### config.mk
export PLATFORM = ihp-sg13g2
export DESIGN_NAME = i2c_eeprom_page_writer
export DESIGN_NICKNAME = d
export VERILOG_FILES = /design/src/rtl/i2c_eeprom_page_writer.sv
export SDC_FILE = /design/constraint.sdc
export NUM_CORES = 1
export LEC_CHECK = 0
export BUFFER_PORTS_ARGS = -buffer_cell sg13g2_buf_2
export CORE_UTILIZATION = 55
export DETAILED_ROUTE_END_ITERATION = 6
export GPL_TIMING_DRIVEN = 0
export PLACE_DENSITY = 0.76
export SLEW_MARGIN = 20
export SYNTH_ARGS = -nofsm -noshare
export SYNTH_HDL_FRONTEND = slang
export SYNTH_SLANG_ARGS = --single-unit
### constraint.sdc
create_clock -name i_clk -period 2.9 [get_ports i_clk]
set_clock_uncertainty 0.15 [all_clocks]
set_input_delay 0.58 -clock i_clk [delete_from_list [all_inputs] [get_ports i_clk]]
set_output_delay 0.58 -clock i_clk [all_outputs]
set_load 0.05 [all_outputs]
### src/rtl/i2c_eeprom_page_writer.sv
// I2C EEPROM page writer: streams buffer words to a 24xx-style EEPROM in page-sized
// bursts, ACK-polls after every STOP, and reports NACK or poll-timeout errors.
module i2c_eeprom_page_writer #(
  parameter int unsigned CLK_DIV    = 256,
  parameter int unsigned ADDR_SZ    = 10,
  parameter int unsigned WORD_BYTES = 2,
  parameter int unsigned PAGE_BYTES = 32,
  parameter int unsigned ADDR_BYTES = 2,
  parameter logic [6:0]  DEV_ADDR   = 7'h50,
  parameter int unsigned MAX_POLL   = 255
) (
  input  logic                    i_clk,
  input  logic                    i_rst,
  input  logic                    i_start,
  input  logic [ADDR_SZ-1:0]      i_mem_offset,
  input  logic [ADDR_SZ-1:0]      i_word_len,
  output logic                    o_rd_en,
  output logic [ADDR_SZ-1:0]      o_rd_addr,
  input  logic [8*WORD_BYTES-1:0] i_rd_data,
  output logic                    o_busy,
  output logic                    o_done,
  output logic                    o_err,
  output logic [1:0]              o_err_code,
  output logic                    o_scl,
  output logic                    o_sda_oe,
  input  logic                    i_sda
);

  localparam int unsigned BA_W = ADDR_SZ + 2;
  localparam int unsigned DW   = 8 * WORD_BYTES;
  localparam int unsigned PH_W = $clog2(CLK_DIV);
  localparam int unsigned PL_W = $clog2(MAX_POLL + 1);
  localparam logic [PH_W-1:0] PH_Q1  = PH_W'(CLK_DIV / 4);
  localparam logic [PH_W-1:0] PH_H   = PH_W'(CLK_DIV / 2);
  localparam logic [PH_W-1:0] PH_Q3  = PH_W'(3 * CLK_DIV / 4);
  localparam logic [PH_W-1:0] PH_END = PH_W'(CLK_DIV - 1);

  typedef enum logic [3:0] {
    IDLE, START, DEV, MADDR, FETCH, DATA, STOP,
    POLL_START, POLL_DEV, POLL_STOP, DONE, ERR
  } state_t;

  state_t              r_state, w_nxt;
  logic [PH_W-1:0]     r_phase;
  logic [3:0]          r_bit;
  logic [1:0]          r_bidx;
  logic [1:0]          r_fstep;
  logic [ADDR_SZ-1:0]  r_offset, r_len, r_sent;
  logic [DW-1:0]       r_word;
  logic [PL_W-1:0]     r_poll;
  logic                r_nack, r_err_pend;
  logic                r_scl, r_sda_oe, r_rd_en, r_busy, r_done, r_err;
  logic [ADDR_SZ-1:0]  r_rd_addr;
  logic [1:0]          r_err_code;

  logic                w_scl, w_oe;
  logic                w_slot_state, w_byte_state, w_slot_end, w_byte_end;
  logic                w_scl_bit, w_bit_oe, w_last_byte, w_last_word, w_page_end;
  logic [ADDR_SZ-1:0]  w_sent_inc;
  logic [BA_W-1:0]     w_baddr, w_baddr_inc;
  logic [31:0]         w_baddr32, w_word32;
  logic [1:0]          w_ma_sh, w_dt_sh;
  logic [7:0]          w_tx_byte;

  // Slot timing and byte-address arithmetic
  assign w_byte_state = (r_state == DEV) || (r_state == MADDR) ||
                        (r_state == DATA) || (r_state == POLL_DEV);
  assign w_slot_state = w_byte_state || (r_state == START) || (r_state == STOP) ||
                        (r_state == POLL_START) || (r_state == POLL_STOP);
  assign w_slot_end   = (r_phase == PH_END);
  assign w_byte_end   = w_slot_end && (r_bit == 4'd8);
  assign w_scl_bit    = (r_phase >= PH_Q1) && (r_phase < PH_Q3);

  assign w_sent_inc  = r_sent + ADDR_SZ'(1);
  assign w_baddr     = BA_W'((BA_W'(r_offset) + BA_W'(r_sent)) * BA_W'(WORD_BYTES));
  assign w_baddr_inc = BA_W'((BA_W'(r_offset) + BA_W'(w_sent_inc)) * BA_W'(WORD_BYTES));
  assign w_page_end  = (w_baddr_inc & BA_W'(PAGE_BYTES - 1)) == '0;
  assign w_last_word = (w_sent_inc == r_len);

  assign w_baddr32 = 32'(w_baddr);
  assign w_word32  = 32'(r_word);
  assign w_ma_sh   = 2'(ADDR_BYTES - 1) - r_bidx;
  assign w_dt_sh   = 2'(WORD_BYTES - 1) - r_bidx;
  assign w_last_byte = (r_state == MADDR) ? (r_bidx == 2'(ADDR_BYTES - 1))
                                          : (r_bidx == 2'(WORD_BYTES - 1));

  always_comb begin
    w_tx_byte = {DEV_ADDR, 1'b0};
    if (r_state == MADDR)     w_tx_byte = 8'(w_baddr32 >> {w_ma_sh, 3'b000});
    else if (r_state == DATA) w_tx_byte = 8'(w_word32 >> {w_dt_sh, 3'b000});
  end

  assign w_bit_oe = (r_bit < 4'd8) && !w_tx_byte[3'(4'd7 - r_bit)];

  always_ff @(posedge i_clk or posedge i_rst) begin
    if (i_rst) r_state <= IDLE;
    else       r_state <= w_nxt;
  end

  // Next state and bus line levels
  always_comb begin
    w_nxt = r_state;
    w_scl = 1'b1;
    w_oe  = 1'b0;
    case (r_state)
      IDLE: if (i_start) w_nxt = (i_word_len == '0) ? DONE : START;
      START, POLL_START: begin
        w_scl = (r_phase < PH_Q3);
        w_oe  = (r_phase >= PH_H);
        if (w_slot_end) w_nxt = (r_state == START) ? DEV : POLL_DEV;
      end
      DEV: begin
        w_scl = w_scl_bit;
        w_oe  = w_bit_oe;
        if (w_byte_end) w_nxt = r_nack ? STOP : MADDR;
      end
      MADDR: begin
        w_scl = w_scl_bit;
        w_oe  = w_bit_oe;
        if (w_byte_end) w_nxt = r_nack ? STOP : (w_last_byte ? FETCH : MADDR);
      end
      FETCH: begin
        w_scl = 1'b0;
        if (r_fstep == 2'd2) w_nxt = DATA;
      end
      DATA: begin
        w_scl = w_scl_bit;
        w_oe  = w_bit_oe;
        if (w_byte_end) begin
          if (r_nack)                          w_nxt = STOP;
          else if (!w_last_byte)               w_nxt = DATA;
          else if (w_last_word || w_page_end)  w_nxt = STOP;
          else                                 w_nxt = FETCH;
        end
      end
      POLL_DEV: begin
        w_scl = w_scl_bit;
        w_oe  = w_bit_oe;
        if (w_byte_end) w_nxt = r_nack ? POLL_STOP : ((r_sent == r_len) ? DONE : START);
      end
      STOP: begin
        w_scl = (r_phase >= PH_Q1);
        w_oe  = (r_phase < PH_H);
        if (w_slot_end) w_nxt = r_err_pend ? ERR : POLL_START;
      end
      POLL_STOP: begin
        w_scl = (r_phase >= PH_Q1);
        w_oe  = (r_phase < PH_H);
        if (w_slot_end) w_nxt = (r_poll == PL_W'(MAX_POLL)) ? ERR : POLL_START;
      end
      DONE, ERR: w_nxt = IDLE;
      default:   w_nxt = IDLE;
    endcase
  end

  always_ff @(posedge i_clk or posedge i_rst) begin
    if (i_rst) begin
      r_phase    <= '0;
      r_bit      <= '0;
      r_bidx     <= '0;
      r_fstep    <= '0;
      r_offset   <= '0;
      r_len      <= '0;
      r_sent     <= '0;
      r_word     <= '0;
      r_poll     <= '0;
      r_nack     <= 1'b0;
      r_err_pend <= 1'b0;
      r_scl      <= 1'b1;
      r_sda_oe   <= 1'b0;
      r_rd_en    <= 1'b0;
      r_rd_addr  <= '0;
      r_busy     <= 1'b0;
      r_done     <= 1'b0;
      r_err      <= 1'b0;
      r_err_code <= 2'b00;
    end else begin
      r_scl    <= w_scl;
      r_sda_oe <= w_oe;
      r_busy   <= (w_nxt != IDLE);
      r_done   <= (w_nxt == DONE);
      r_err    <= (w_nxt == ERR);

      r_phase <= (w_slot_state && !w_slot_end) ? r_phase + PH_W'(1) : '0;

      if (!w_byte_state)   r_bit <= '0;
      else if (w_slot_end) r_bit <= (r_bit == 4'd8) ? 4'd0 : r_bit + 4'd1;

      if ((r_state != MADDR) && (r_state != DATA)) r_bidx <= '0;
      else if (w_byte_end) r_bidx <= (w_nxt == r_state) ? r_bidx + 2'd1 : 2'd0;

      if (w_byte_state && (r_bit == 4'd8) && (r_phase == PH_H)) r_nack <= i_sda;

      if ((r_state == IDLE) && i_start) begin
        r_offset   <= i_mem_offset;
        r_len      <= i_word_len;
        r_sent     <= '0;
        r_poll     <= '0;
        r_err_pend <= 1'b0;
        r_err_code <= 2'b00;
      end

      // Byte NACK aborts the burst through a STOP into ERR
      if (w_byte_end && r_nack && ((r_state == DEV) || (r_state == MADDR) || (r_state == DATA)))
        r_err_pend <= 1'b1;
      if ((r_state == DATA) && w_byte_end && !r_nack && w_last_byte) r_sent <= w_sent_inc;

      if ((r_state == STOP) && w_slot_end) r_poll <= '0;
      if ((r_state == POLL_DEV) && w_byte_end && r_nack) r_poll <= r_poll + PL_W'(1);

      if ((w_nxt == ERR) && (r_state != ERR))
        r_err_code <= (r_state == POLL_STOP) ? 2'b10 : 2'b01;

      // Buffer read: strobe, wait for the synchronous read, then capture
      if (r_state == FETCH) begin
        case (r_fstep)
          2'd0: begin
            r_rd_en   <= 1'b1;
            r_rd_addr <= r_sent;
            r_fstep   <= 2'd1;
          end
          2'd1: begin
            r_rd_en <= 1'b0;
            r_fstep <= 2'd2;
          end
          default: begin
            r_word  <= i_rd_data;
            r_fstep <= 2'd0;
          end
        endcase
      end else begin
        r_fstep <= 2'd0;
        r_rd_en <= 1'b0;
      end
    end
  end

  assign o_scl      = r_scl;
  assign o_sda_oe   = r_sda_oe;
  assign o_rd_en    = r_rd_en;
  assign o_rd_addr  = r_rd_addr;
  assign o_busy     = r_busy;
  assign o_done     = r_done;
  assign o_err      = r_err;
  assign o_err_code = r_err_code;

endmodule

==> flow_summary.yaml, run 1 <==
detailed_routing:
  wl_mm: 20.3
  first_pass_iters: 5
  routed_via_density: 6.74
  wl_per_cell_um: 27.6
  vias: 4969
  ant_nets: 0
  drc: 0
  drtIter0Drc: 482
critical_path:
  cp_max_fo: 8
  cp-start-kind: "flip-flop"
  reg2reg_depth: 11
  required_ns: 2.97
  cp.arrival_ns: 2.28
  worstReg2RegEnd: "o_err_code[0]"
  rrSetupSlack_ns: 0.70
  cp-startpoint: "r_sent[4]"
  worstSetupEndpointType: "flip-flop"
  rr_startpoint: "r_sent[4]"
  path_class: "reg2reg"
placement:
  place_area_sq_um: 11000
  dp.final_hpwl_mm: 16.0
  numPortBuffers: 57
  gp_congestion: 0.502
run:
  cap_violations: 0
die:
  taps: 0
  core_area_sq_um: 17900
  fp.dieW_um: 171
  fp.dieH_um: 171
  start_util_pct: 56.8
  dieArea_sq_um: 29200
  fp-row-count: 35
  io_pins: 58
timing:
  rsz0062_at_grt: "no"
  max_freq_mhz: 454
  drv_fanout: 1
  period_share_pct: 75.9
  period_needed_ns: 2.20
  report.final.slew_viol_count: 0
  hold_viol: 0
  slew_headroom_pct: 81.5
  worstMarginPinSlew_ns: 0.463
  setup_viol: 0
hold_path:
  worstHoldStart: "o_err_code[1]"
  min_to: "o_err_code[1]"
  holdPathStages: 2
  hold_path.class: "reg2reg"
clock_tree:
  cts_setup_buffers: 0
  cts-hold-fix-buffers: 0
  ctsRootBufferMaster: "buf_4"
  cts_buffer_depth: 2
  numCtsBuffers: 17
  cts_tree: "done"
  clock_latency_ns: 0.35
  clock-sinks: 94
  post_cts_resized: 0
  clkSlewWorstSetupHoldPaths_ns: 0.04
  h-tree-depth: 4
global_route:
  antenna_found_initial: 0
  grt_pass1_vias: 4923
  grt_overflow: 0
  grt_util_all_layers_pct: 9.81
  grt_max_degree: 17
  grt_pass1_wl_mm: 32.8
finish:
  final_cell_mix: "94 x dfrbpq_1, 63 x buf_2, 62 x buf_1"
  antennaDiodeCount: 0
  nets: 777
  fin_area_sq_um: 11400
  multi_input_area_sq_um: 4850
  layout_commonest_cell: "dfrbpq_1"
  nFillCells: 909
  area_growth_pct: 12.0
  seq_area_sq_um: 4600
  finalCoreUtilization_pct: 63.6
  drive_above_1_share_pct: 15.1
logic_synthesis:
  yosys_warnings: 1
  synth_area_sq_um: 10200
  syn_avg_cell_area_sq_um: 16.4
  synth_cells: 620
  ys.flop_type: "dfrbpq_1"
  ys_seq_elements: 94
  ys_seq_area_share_pct: 45.3
  synth_nets: 660
  yosysUniqueCellTypes: 34
run_status:
  failed_checks: "max-fanout violations"
  status: "finished with violations"
power:
  comb_power_share_pct: 20.4
  peakVddDrop_mv: 3.48
  power_frac_clock_pct: 20.1
  p_per_area_nw_per_um2: 322
  p_leak_nw: 474
  switching_share_pct: 22.8
  seq_power_share_pct: 59.5
  p_int_mw: 2.83
  power.switching_mw: 0.838
==> per-layer routing <==
metal	vias up	GRT usage (%)	wire (um)
Metal1	2461	-	-
Metal2	2296	26.4	10900
Metal3	207	13.7	8050
Metal4	5	0.561	1330
Metal5	-	0	24
==> Yosys cell counts, drive strengths merged (15+ instances only) <==
cell type	instances	share of area [%]
nand2	43	3.1
nor2b	15	1.4
mux2	52	9.3
a21oi	41	3.7
xnor2	23	3.3
dfrbpq	94	45
nor3	21	2.0
nor2	61	4.4
inv	26	1.4
buf	49	5.7
nand3	28	2.5
o21ai	55	4.9
nand2b	15	1.3
==> cell families after synthesis <==
| group | synth area share, % |
|---|---|
| multiplexers | 9.27 |
| flip-flops | 45.3 |
| buffers and inverters | 7.10 |
| XOR/XNOR | 4.99 |
| AND/OR/NAND/NOR | 21.3 |
| AO/OA/AOI/OAI | 12.1 |
==> worst max-delay path by stage <==
stage | to | slack, ns
floorplan | o_busy | 0.34
global placement | r_len[8] | -0.29
detailed placement | o_busy | 0.59
CTS | o_err_code[1] | 0.71
global route | o_err_code[0] | 0.56
finish | o_err_code[0] | 0.70
==> through the flow <==
step	total power [mW]	hold WS, ns	setup TNS, ns	setup WS (ns)	std cells
3_5_place_dp	2.94	0.136	0	0.594	718
5_1_grt	3.83	0.164	0	0.564	737
6_report	3.67	0.143	0	0.698	737
2_1_floorplan	2.73	0.109	0	0.341	620
4_1_cts	3.68	0.147	0	0.714	737
3_3_place_gp	2.89	0.124	-24.88	-0.290	677
==> state kept, by name, indices dropped and copies added (netlist names) <==
| register | count |
|---|---|
| r_phase | 8 |
| r_err_pend | 1 |
| r_word | 16 |
| r_bit | 4 |
| r_state | 4 |
| r_bidx | 2 |
| r_nack | 1 |
| r_offset | 10 |
| o_err | 1 |
| o_sda_oe | 1 |
| o_busy | 1 |
| o_done | 1 |
| r_fstep | 2 |
| o_rd_en | 1 |
| o_scl | 1 |
| r_len | 10 |
| r_sent | 10 |
| o_err_code | 2 |
| o_rd_addr | 10 |
| r_poll | 8 |
==> power groups by stage <==
stage               combinational (mW)  clock [mW]  sequential [mW]
global route                     0.827       0.806             2.20
finish                           0.749       0.737             2.18
detailed placement               0.737           0             2.20
CTS                              0.745       0.754             2.18
global placement                 0.687           0             2.20
floorplan                        0.560           0             2.17
==> worst max-delay path, stage by stage, from the launching register on <==
cell and delay [ns]:
dfrbpq_1 0.18, buf_4 0.08, buf_1 0.20, nand2_1 0.22, nor4_2 0.30, mux2_1 0.23, a221oi_1 0.13, a21o_1 0.16
a21oi_1 0.14, nor3_2 0.15, nand3b_1 0.10, nand2_1 0.05
==> layout make-up <==
| type | count | share of cell area, % |
|---|---|---|
| Timing Repair Buffer | 98 | 7.15 |
| Sequential cell | 94 | 40.4 |
| Inverter | 26 | 1.24 |
| Clock buffer | 17 | 3.44 |
| Multi-Input combinational cell | 451 | 42.6 |
| Clock inverter | 2 | 0.0955 |
| Buffer | 49 | 5.10 |
Note: power is estimated with default switching activity, not from simulation.
==> run 2: changes to the inputs <==
--- a/config.mk
+++ b/config.mk
@@ -6,10 +6,10 @@
 export NUM_CORES = 1
 export LEC_CHECK = 0
 export BUFFER_PORTS_ARGS = -buffer_cell sg13g2_buf_2
-export CORE_UTILIZATION = 55
+export CORE_UTILIZATION = 54
 export DETAILED_ROUTE_END_ITERATION = 6
 export GPL_TIMING_DRIVEN = 0
-export PLACE_DENSITY = 0.76
+export PLACE_DENSITY = 0.77
 export SLEW_MARGIN = 20
 export SYNTH_ARGS = -nofsm -noshare
 export SYNTH_HDL_FRONTEND = slang
==> constraint.sdc (replaced) <==
create_clock -name i_clk -period 1.8 [get_ports i_clk]
set_clock_uncertainty 0.15 [all_clocks]
set_input_delay 0.36 -clock i_clk [delete_from_list [all_inputs] [get_ports i_clk]]
set_output_delay 0.36 -clock i_clk [all_outputs]
set_load 0.05 [all_outputs]
==> run 2 against run 1 <==
- the flow finishes with violations (max-fanout violations, negative setup slack)
- register-to-register slack got worse by 0.73 ns
- setup slack got worse by 0.73 ns
- critical path depth unchanged
- global-route usage is essentially flat
- combinational power increased by 84%
- worst hold slack got worse by 0.11 ns
- fmax grew 20%
==> flow_summary.yaml, run 2 (same netlist as run 1, synthesis figures left out) <==
die:
  start_util_pct: 56.2
  io_pins: 58
  fp.dieH_um: 172
  fp-row-count: 35
  fp.dieW_um: 172
  core_area_sq_um: 18100
  dieArea_sq_um: 29700
  taps: 0
global_route:
  grt_pass1_wl_mm: 33.5
  antenna_found_initial: 0
  grt_overflow: 0
  grt_max_degree: 17
  grt_util_all_layers_pct: 9.85
  grt_pass1_vias: 5042
timing:
  worstMarginPinSlew_ns: 0.297
  finalWorstSetupSlack_ns: -0.0368
  report.final.slew_viol_count: 0
  tns_ns: -0.141
  hold_viol: 0
  drv_fanout: 1
  max_freq_mhz: 544
  setup_viol: 5
  rsz0062_at_grt: "yes"
  period_needed_ns: 1.84
  period_share_pct: 102
  slew_headroom_pct: 88.2
clock_tree:
  numCtsBuffers: 17
  cts_tree: "done"
  clock-sinks: 94
  clkSlewWorstSetupHoldPaths_ns: 0.04
  cts_buffer_depth: 2
  clock_latency_ns: 0.34
  h-tree-depth: 4
  ctsRootBufferMaster: "buf_4"
detailed_routing:
  drtIter0Drc: 488
  vias: 5237
  routed_via_density: 6.47
  first_pass_iters: 4
  wl_mm: 21.6
  drc: 0
  ant_nets: 0
  wl_per_cell_um: 26.6
run_status:
  status: "finished with violations"
  failed_checks: "max-fanout violations, negative setup slack"
finish:
  nets: 850
  seq_area_sq_um: 4620
  regMostFlops: "r_word"
  drive_above_1_share_pct: 21.5
  multi_input_area_sq_um: 4990
  nFillCells: 850
  antennaDiodeCount: 0
  area_growth_pct: 20.7
  fin_cells: 810
  layout_commonest_cell: "buf_1"
  final_cell_mix: "110 x buf_1, 84 x dfrbpq_1, 79 x buf_2"
  largest_register_ffs: 16
power:
  peakVddDrop_mv: 5.31
  power_frac_clock_pct: 19.6
  p_int_mw: 4.66
  p_leak_nw: 450
  comb_power_share_pct: 22.6
  p_per_area_nw_per_um2: 497
  switching_share_pct: 23.5
  seq_power_share_pct: 57.8
  power.switching_mw: 1.44
critical_path:
  cp_max_fo: 3
  cp.arrival_ns: 1.90
  slowest_stage: "mux2_1"
  critPathMaxStageDelay_ns: 0.21
  path_class: "reg2reg"
  required_ns: 1.87
  rr_startpoint: "r_sent[2]"
  cp-start-kind: "flip-flop"
  cp-startpoint: "r_sent[2]"
  crit_chain: "buf_1 -> nand3_1 -> buf_2 -> nor4_2 -> mux2_1 -> a221oi_1 -> a21o_1 -> a21oi_2 -> nor3_2 -> nand3b_1 -> o21ai_1"
  worstSetupEndpointType: "flip-flop"
placement:
  dp.cells: 719
  numPortBuffers: 57
  dp.final_hpwl_mm: 15.5
  gp_congestion: 0.505
hold_path:
  hold_path.class: "in2reg"
  worstHoldStart: "i_mem_offset[2]"
run:
  cap_violations: 0
## run 2: cell count changes in the layout (fill, tap and decap cells not counted), sizes merged
| cell | previous run | this run |
|---|---|---|
| buf | 164 | 236 |
| dlygate4sd3 | 0 | 1 |
## run 2: critical path, delay by kind of cell, from the launching register on
kind            cells  cell delay [ns]
simple gates        4             0.52
mux                 1             0.21
flops               1             0.20
compound gates      4             0.47
buf+inv             2             0.18
## run 2: stage by stage
| step | power (mW) | area (sq um) | util (%) | setup WS (ns) | hold slack (ns) |
|---|---|---|---|---|---|
| 3_3_place_gp | 4.63 | 10700 | 59.1 | -0.243 | 0.123 |
| 2_1_floorplan | 4.39 | 10200 | - | 0.0681 | 0.109 |
| 6_report | 6.10 | 12300 | 67.9 | -0.0368 | 0.0357 |
| 5_1_grt | 6.35 | 12300 | 67.9 | -0.138 | 0.00281 |
| 3_5_place_dp | 4.72 | 11000 | 60.8 | -0.386 | 0.137 |
| 4_1_cts | 5.99 | 11900 | 65.8 | -0.0493 | 0.0185 |
## run 2: worst paths after layout
check	to	cells after the start	slack, ns
worst max-delay path	o_err_code[1]	11	-0.04
worst min-delay path	r_offset[2]	3	0.04
worst max register to register	o_err_code[1]	11	-0.04
worst min register to register	r_fstep[1]	2	0.15
max in group asynchronous	o_done	6	0.60
min in group asynchronous	r_len[9]	4	0.43
## run 2: cell type report
class                      instances  share of cell area (%)
clock buffer                      17                    3.19
inverter                          26                    1.18
buffer                            41                    3.99
sequential                        94                    37.6
multi-input combinational        451                    40.6
timing repair buffer             179                    13.3
clock inverter                     2                  0.0886
## run 2: per-layer routing
metal / wire length (um) / GRT usage [%] / up-vias / part of all wire, %
Metal1: - / - / 2604 / -
Metal4: 1490 / 0.629 / 0 / 6.9
Metal2: 11500 / 26.0 / 2424 / 53
Metal3: 8610 / 14.2 / 209 / 40
Metal5: 0 / 0 / - / 0
## run 2: power groups by stage
stage          registers [mW]  clock network, mW  logic, mW
3_5_place_dp             3.54                  0       1.18
3_3_place_gp             3.53                  0       1.10
5_1_grt                  3.56               1.30       1.50
6_report                 3.53               1.19       1.38
4_1_cts                  3.51               1.21       1.27
2_1_floorplan            3.49                  0      0.902
## run 2: what timing repair did
action	4_1_cts	5_1_grt
endpoints found under the setup margin	43	31
endpoints found under the hold margin	0	1
setup buffers	44	39
gates cloned	0	0
hold buffers	0	1
gates resized for setup	40	35
pin swaps	23	40
==> run 3: changes to the inputs <==
--- a/config.mk
+++ b/config.mk
@@ -6,10 +6,11 @@
 export NUM_CORES = 1
 export LEC_CHECK = 0
 export BUFFER_PORTS_ARGS = -buffer_cell sg13g2_buf_2
-export CORE_UTILIZATION = 54
+export CORE_UTILIZATION = 55
 export DETAILED_ROUTE_END_ITERATION = 6
 export GPL_TIMING_DRIVEN = 0
-export PLACE_DENSITY = 0.77
+export PLACE_DENSITY = 0.76
+export SKIP_CTS_REPAIR_TIMING = 1
 export SLEW_MARGIN = 20
 export SYNTH_ARGS = -nofsm -noshare
 export SYNTH_HDL_FRONTEND = slang
==> constraint.sdc (replaced) <==
create_clock -name i_clk -period 1.95 [get_ports i_clk]
set_clock_uncertainty 0.15 [all_clocks]
set_input_delay 0.39 -clock i_clk [delete_from_list [all_inputs] [get_ports i_clk]]
set_output_delay 0.39 -clock i_clk [all_outputs]
set_load 0.05 [all_outputs]
==> run 3 against run 2 <==
- the run ends with max-fanout violations unresolved
- register-to-register slack better by 0.08 ns
- clock-buffer cell count unchanged
- clock power down 8%
- design area down 4.5%
- routed wire length down 5.0%
- critical endpoint is now o_busy
- largest cell class unchanged
==> flow_summary.yaml, run 3 (same netlist as run 1, synthesis figures left out) <==
run_status:
  status: "finished with violations"
  failed_checks: "max-fanout violations"
die:
  core_area_sq_um: 17900
  fp-row-count: 35
  taps: 0
  fp.dieW_um: 171
  fp.dieH_um: 171
  start_util_pct: 56.8
  dieArea_sq_um: 29200
  io_pins: 58
detailed_routing:
  drc: 0
  ant_nets: 0
  first_pass_iters: 4
  metal2Wirelength_mm: 11.4
  vias: 4994
  wl_metal3_mm: 8.11
  metal4_length_um: 956
  wl_mm: 20.5
  wl_per_cell_um: 27.0
  routed_via_density: 6.57
  drtIter0Drc: 408
critical_path:
  worstReg2RegEnd: "o_busy"
  path_class: "reg2reg"
  reg2reg_depth: 11
  path_buf_inv: 4
  cp-startpoint: "r_sent[2]"
  critPathMaxStageDelay_ns: 0.21
  cp.arrival_ns: 1.97
  rr_startpoint: "r_sent[2]"
  required_ns: 2.01
  rrSetupSlack_ns: 0.04
  critical_path_depth: 11
  critPathCapture: "o_busy"
  slowest_stage: "nor4_2"
  cp_top_family: "simple AND/OR/NAND/NOR gates"
  cp-start-kind: "flip-flop"
  cp_max_fo: 8
  worstSetupEndpointType: "flip-flop"
  crit_chain: "buf_4 -> buf_4 -> xnor2_1 -> nand4_1 -> buf_2 -> or3_1 -> nor2_1 -> nor3_1 -> nor4_2 -> inv_1 -> or4_1"
  cpMostUsedCell: "buf_4"
timing:
  max_freq_mhz: 524
  tns_ns: 0
  worstMarginPinSlew_ns: 0.305
  report.final.slew_viol_count: 0
  drv_fanout: 1
  period_share_pct: 97.8
  setup_viol: 0
  finalWorstSetupSlack_ns: 0.0431
  period_needed_ns: 1.91
  hold_ws_ns: 0.0762
  hold_viol: 0
  slew_headroom_pct: 87.8
finish:
  antennaDiodeCount: 0
  layout_commonest_cell: "dfrbpq_1"
  final_cell_mix: "92 x dfrbpq_1, 75 x buf_2, 69 x buf_1"
  seq_area_sq_um: 4610
  nFillCells: 879
  fin_area_sq_um: 11700
  nets: 800
  area_growth_pct: 15.3
  regMostFlops: "r_word"
  drive_above_1_share_pct: 19.1
  multi_input_area_sq_um: 4940
  largest_register_ffs: 16
clock_tree:
  clkSlewWorstSetupHoldPaths_ns: 0.04
  clock_latency_ns: 0.33
  clock-sinks: 94
  cts_buffer_depth: 2
  ctsRootBufferMaster: "buf_4"
  h-tree-depth: 4
  numCtsBuffers: 17
  cts_tree: "done"
placement:
  place_area_sq_um: 11000
  gp_congestion: 0.497
  numPortBuffers: 57
  dp.final_hpwl_mm: 15.8
  place_ws_ns: -0.196
hold_path:
  hold_path.class: "in2reg"
run:
  cap_violations: 0
global_route:
  grt_pass1_wl_mm: 32.1
  grt_util_all_layers_pct: 9.56
  antenna_found_initial: 0
  grt_overflow: 0
  grt_pass1_vias: 4924
  grt_max_degree: 17
power:
  p_leak_nw: 461
  peakVddDrop_mv: 11.1
  finalPower_mw: 5.53
  p_per_area_nw_per_um2: 472
-- run 3: metal layers --
metal / vias up / global-route usage [%] / share of wire [%]
Metal1: 2503 / - / -
Metal2: 2323 / 25.3 / 56
Metal3: 166 / 13.8 / 40
Metal4: 2 / 0.467 / 4.7
Metal5: - / 0 / 0.11
-- run 3: stage by stage --
step	std cells	utilization [%]
final	760	65.5
after global placement	677	59.7
after global routing	760	65.5
after detailed placement	718	61.4
after CTS	737	63.6
after floorplan	620	-
-- run 3: worst min-delay path, delay by kind of cell --
| family | cells | cell delay [ns] |
|---|---|---|
| buffers and inverters | 1 | 0.06 |
| and+or+nand+nor | 1 | 0.03 |
| AOI/OAI and AO/OA | 1 | 0.04 |
-- run 3: power breakdown --
group | total, mW | switching [mW] | internal (mW)
Sequential | 3.25 | 0.200 | 3.05
Combinational | 1.18 | 0.607 | 0.573
Clock | 1.10 | 0.482 | 0.621
-- run 3: how the worst min path moves through the flow --
stage / depth (start not counted) / end / start / slack, ns
3_5_place_dp: 1 / r_fstep[1] / r_fstep[1] / 0.14
6_report: 3 / r_nack / i_sda / 0.08
3_3_place_gp: 2 / r_fstep[1] / r_fstep[0] / 0.12
2_1_floorplan: 1 / r_fstep[1] / r_fstep[1] / 0.11
4_1_cts: 3 / r_nack / i_sda / 0.06
5_1_grt: 3 / r_nack / i_sda / 0.04
-- run 3: cell type report --
| cell class | count | area share, % |
|---|---|---|
| clock inverter | 2 | 0.0928 |
| multi-input combinational | 451 | 42.2 |
| sequential | 94 | 39.3 |
| clock buffer | 17 | 3.34 |
| timing repair buffer | 122 | 9.00 |
| buffer | 48 | 4.90 |
| inverter | 26 | 1.22 |
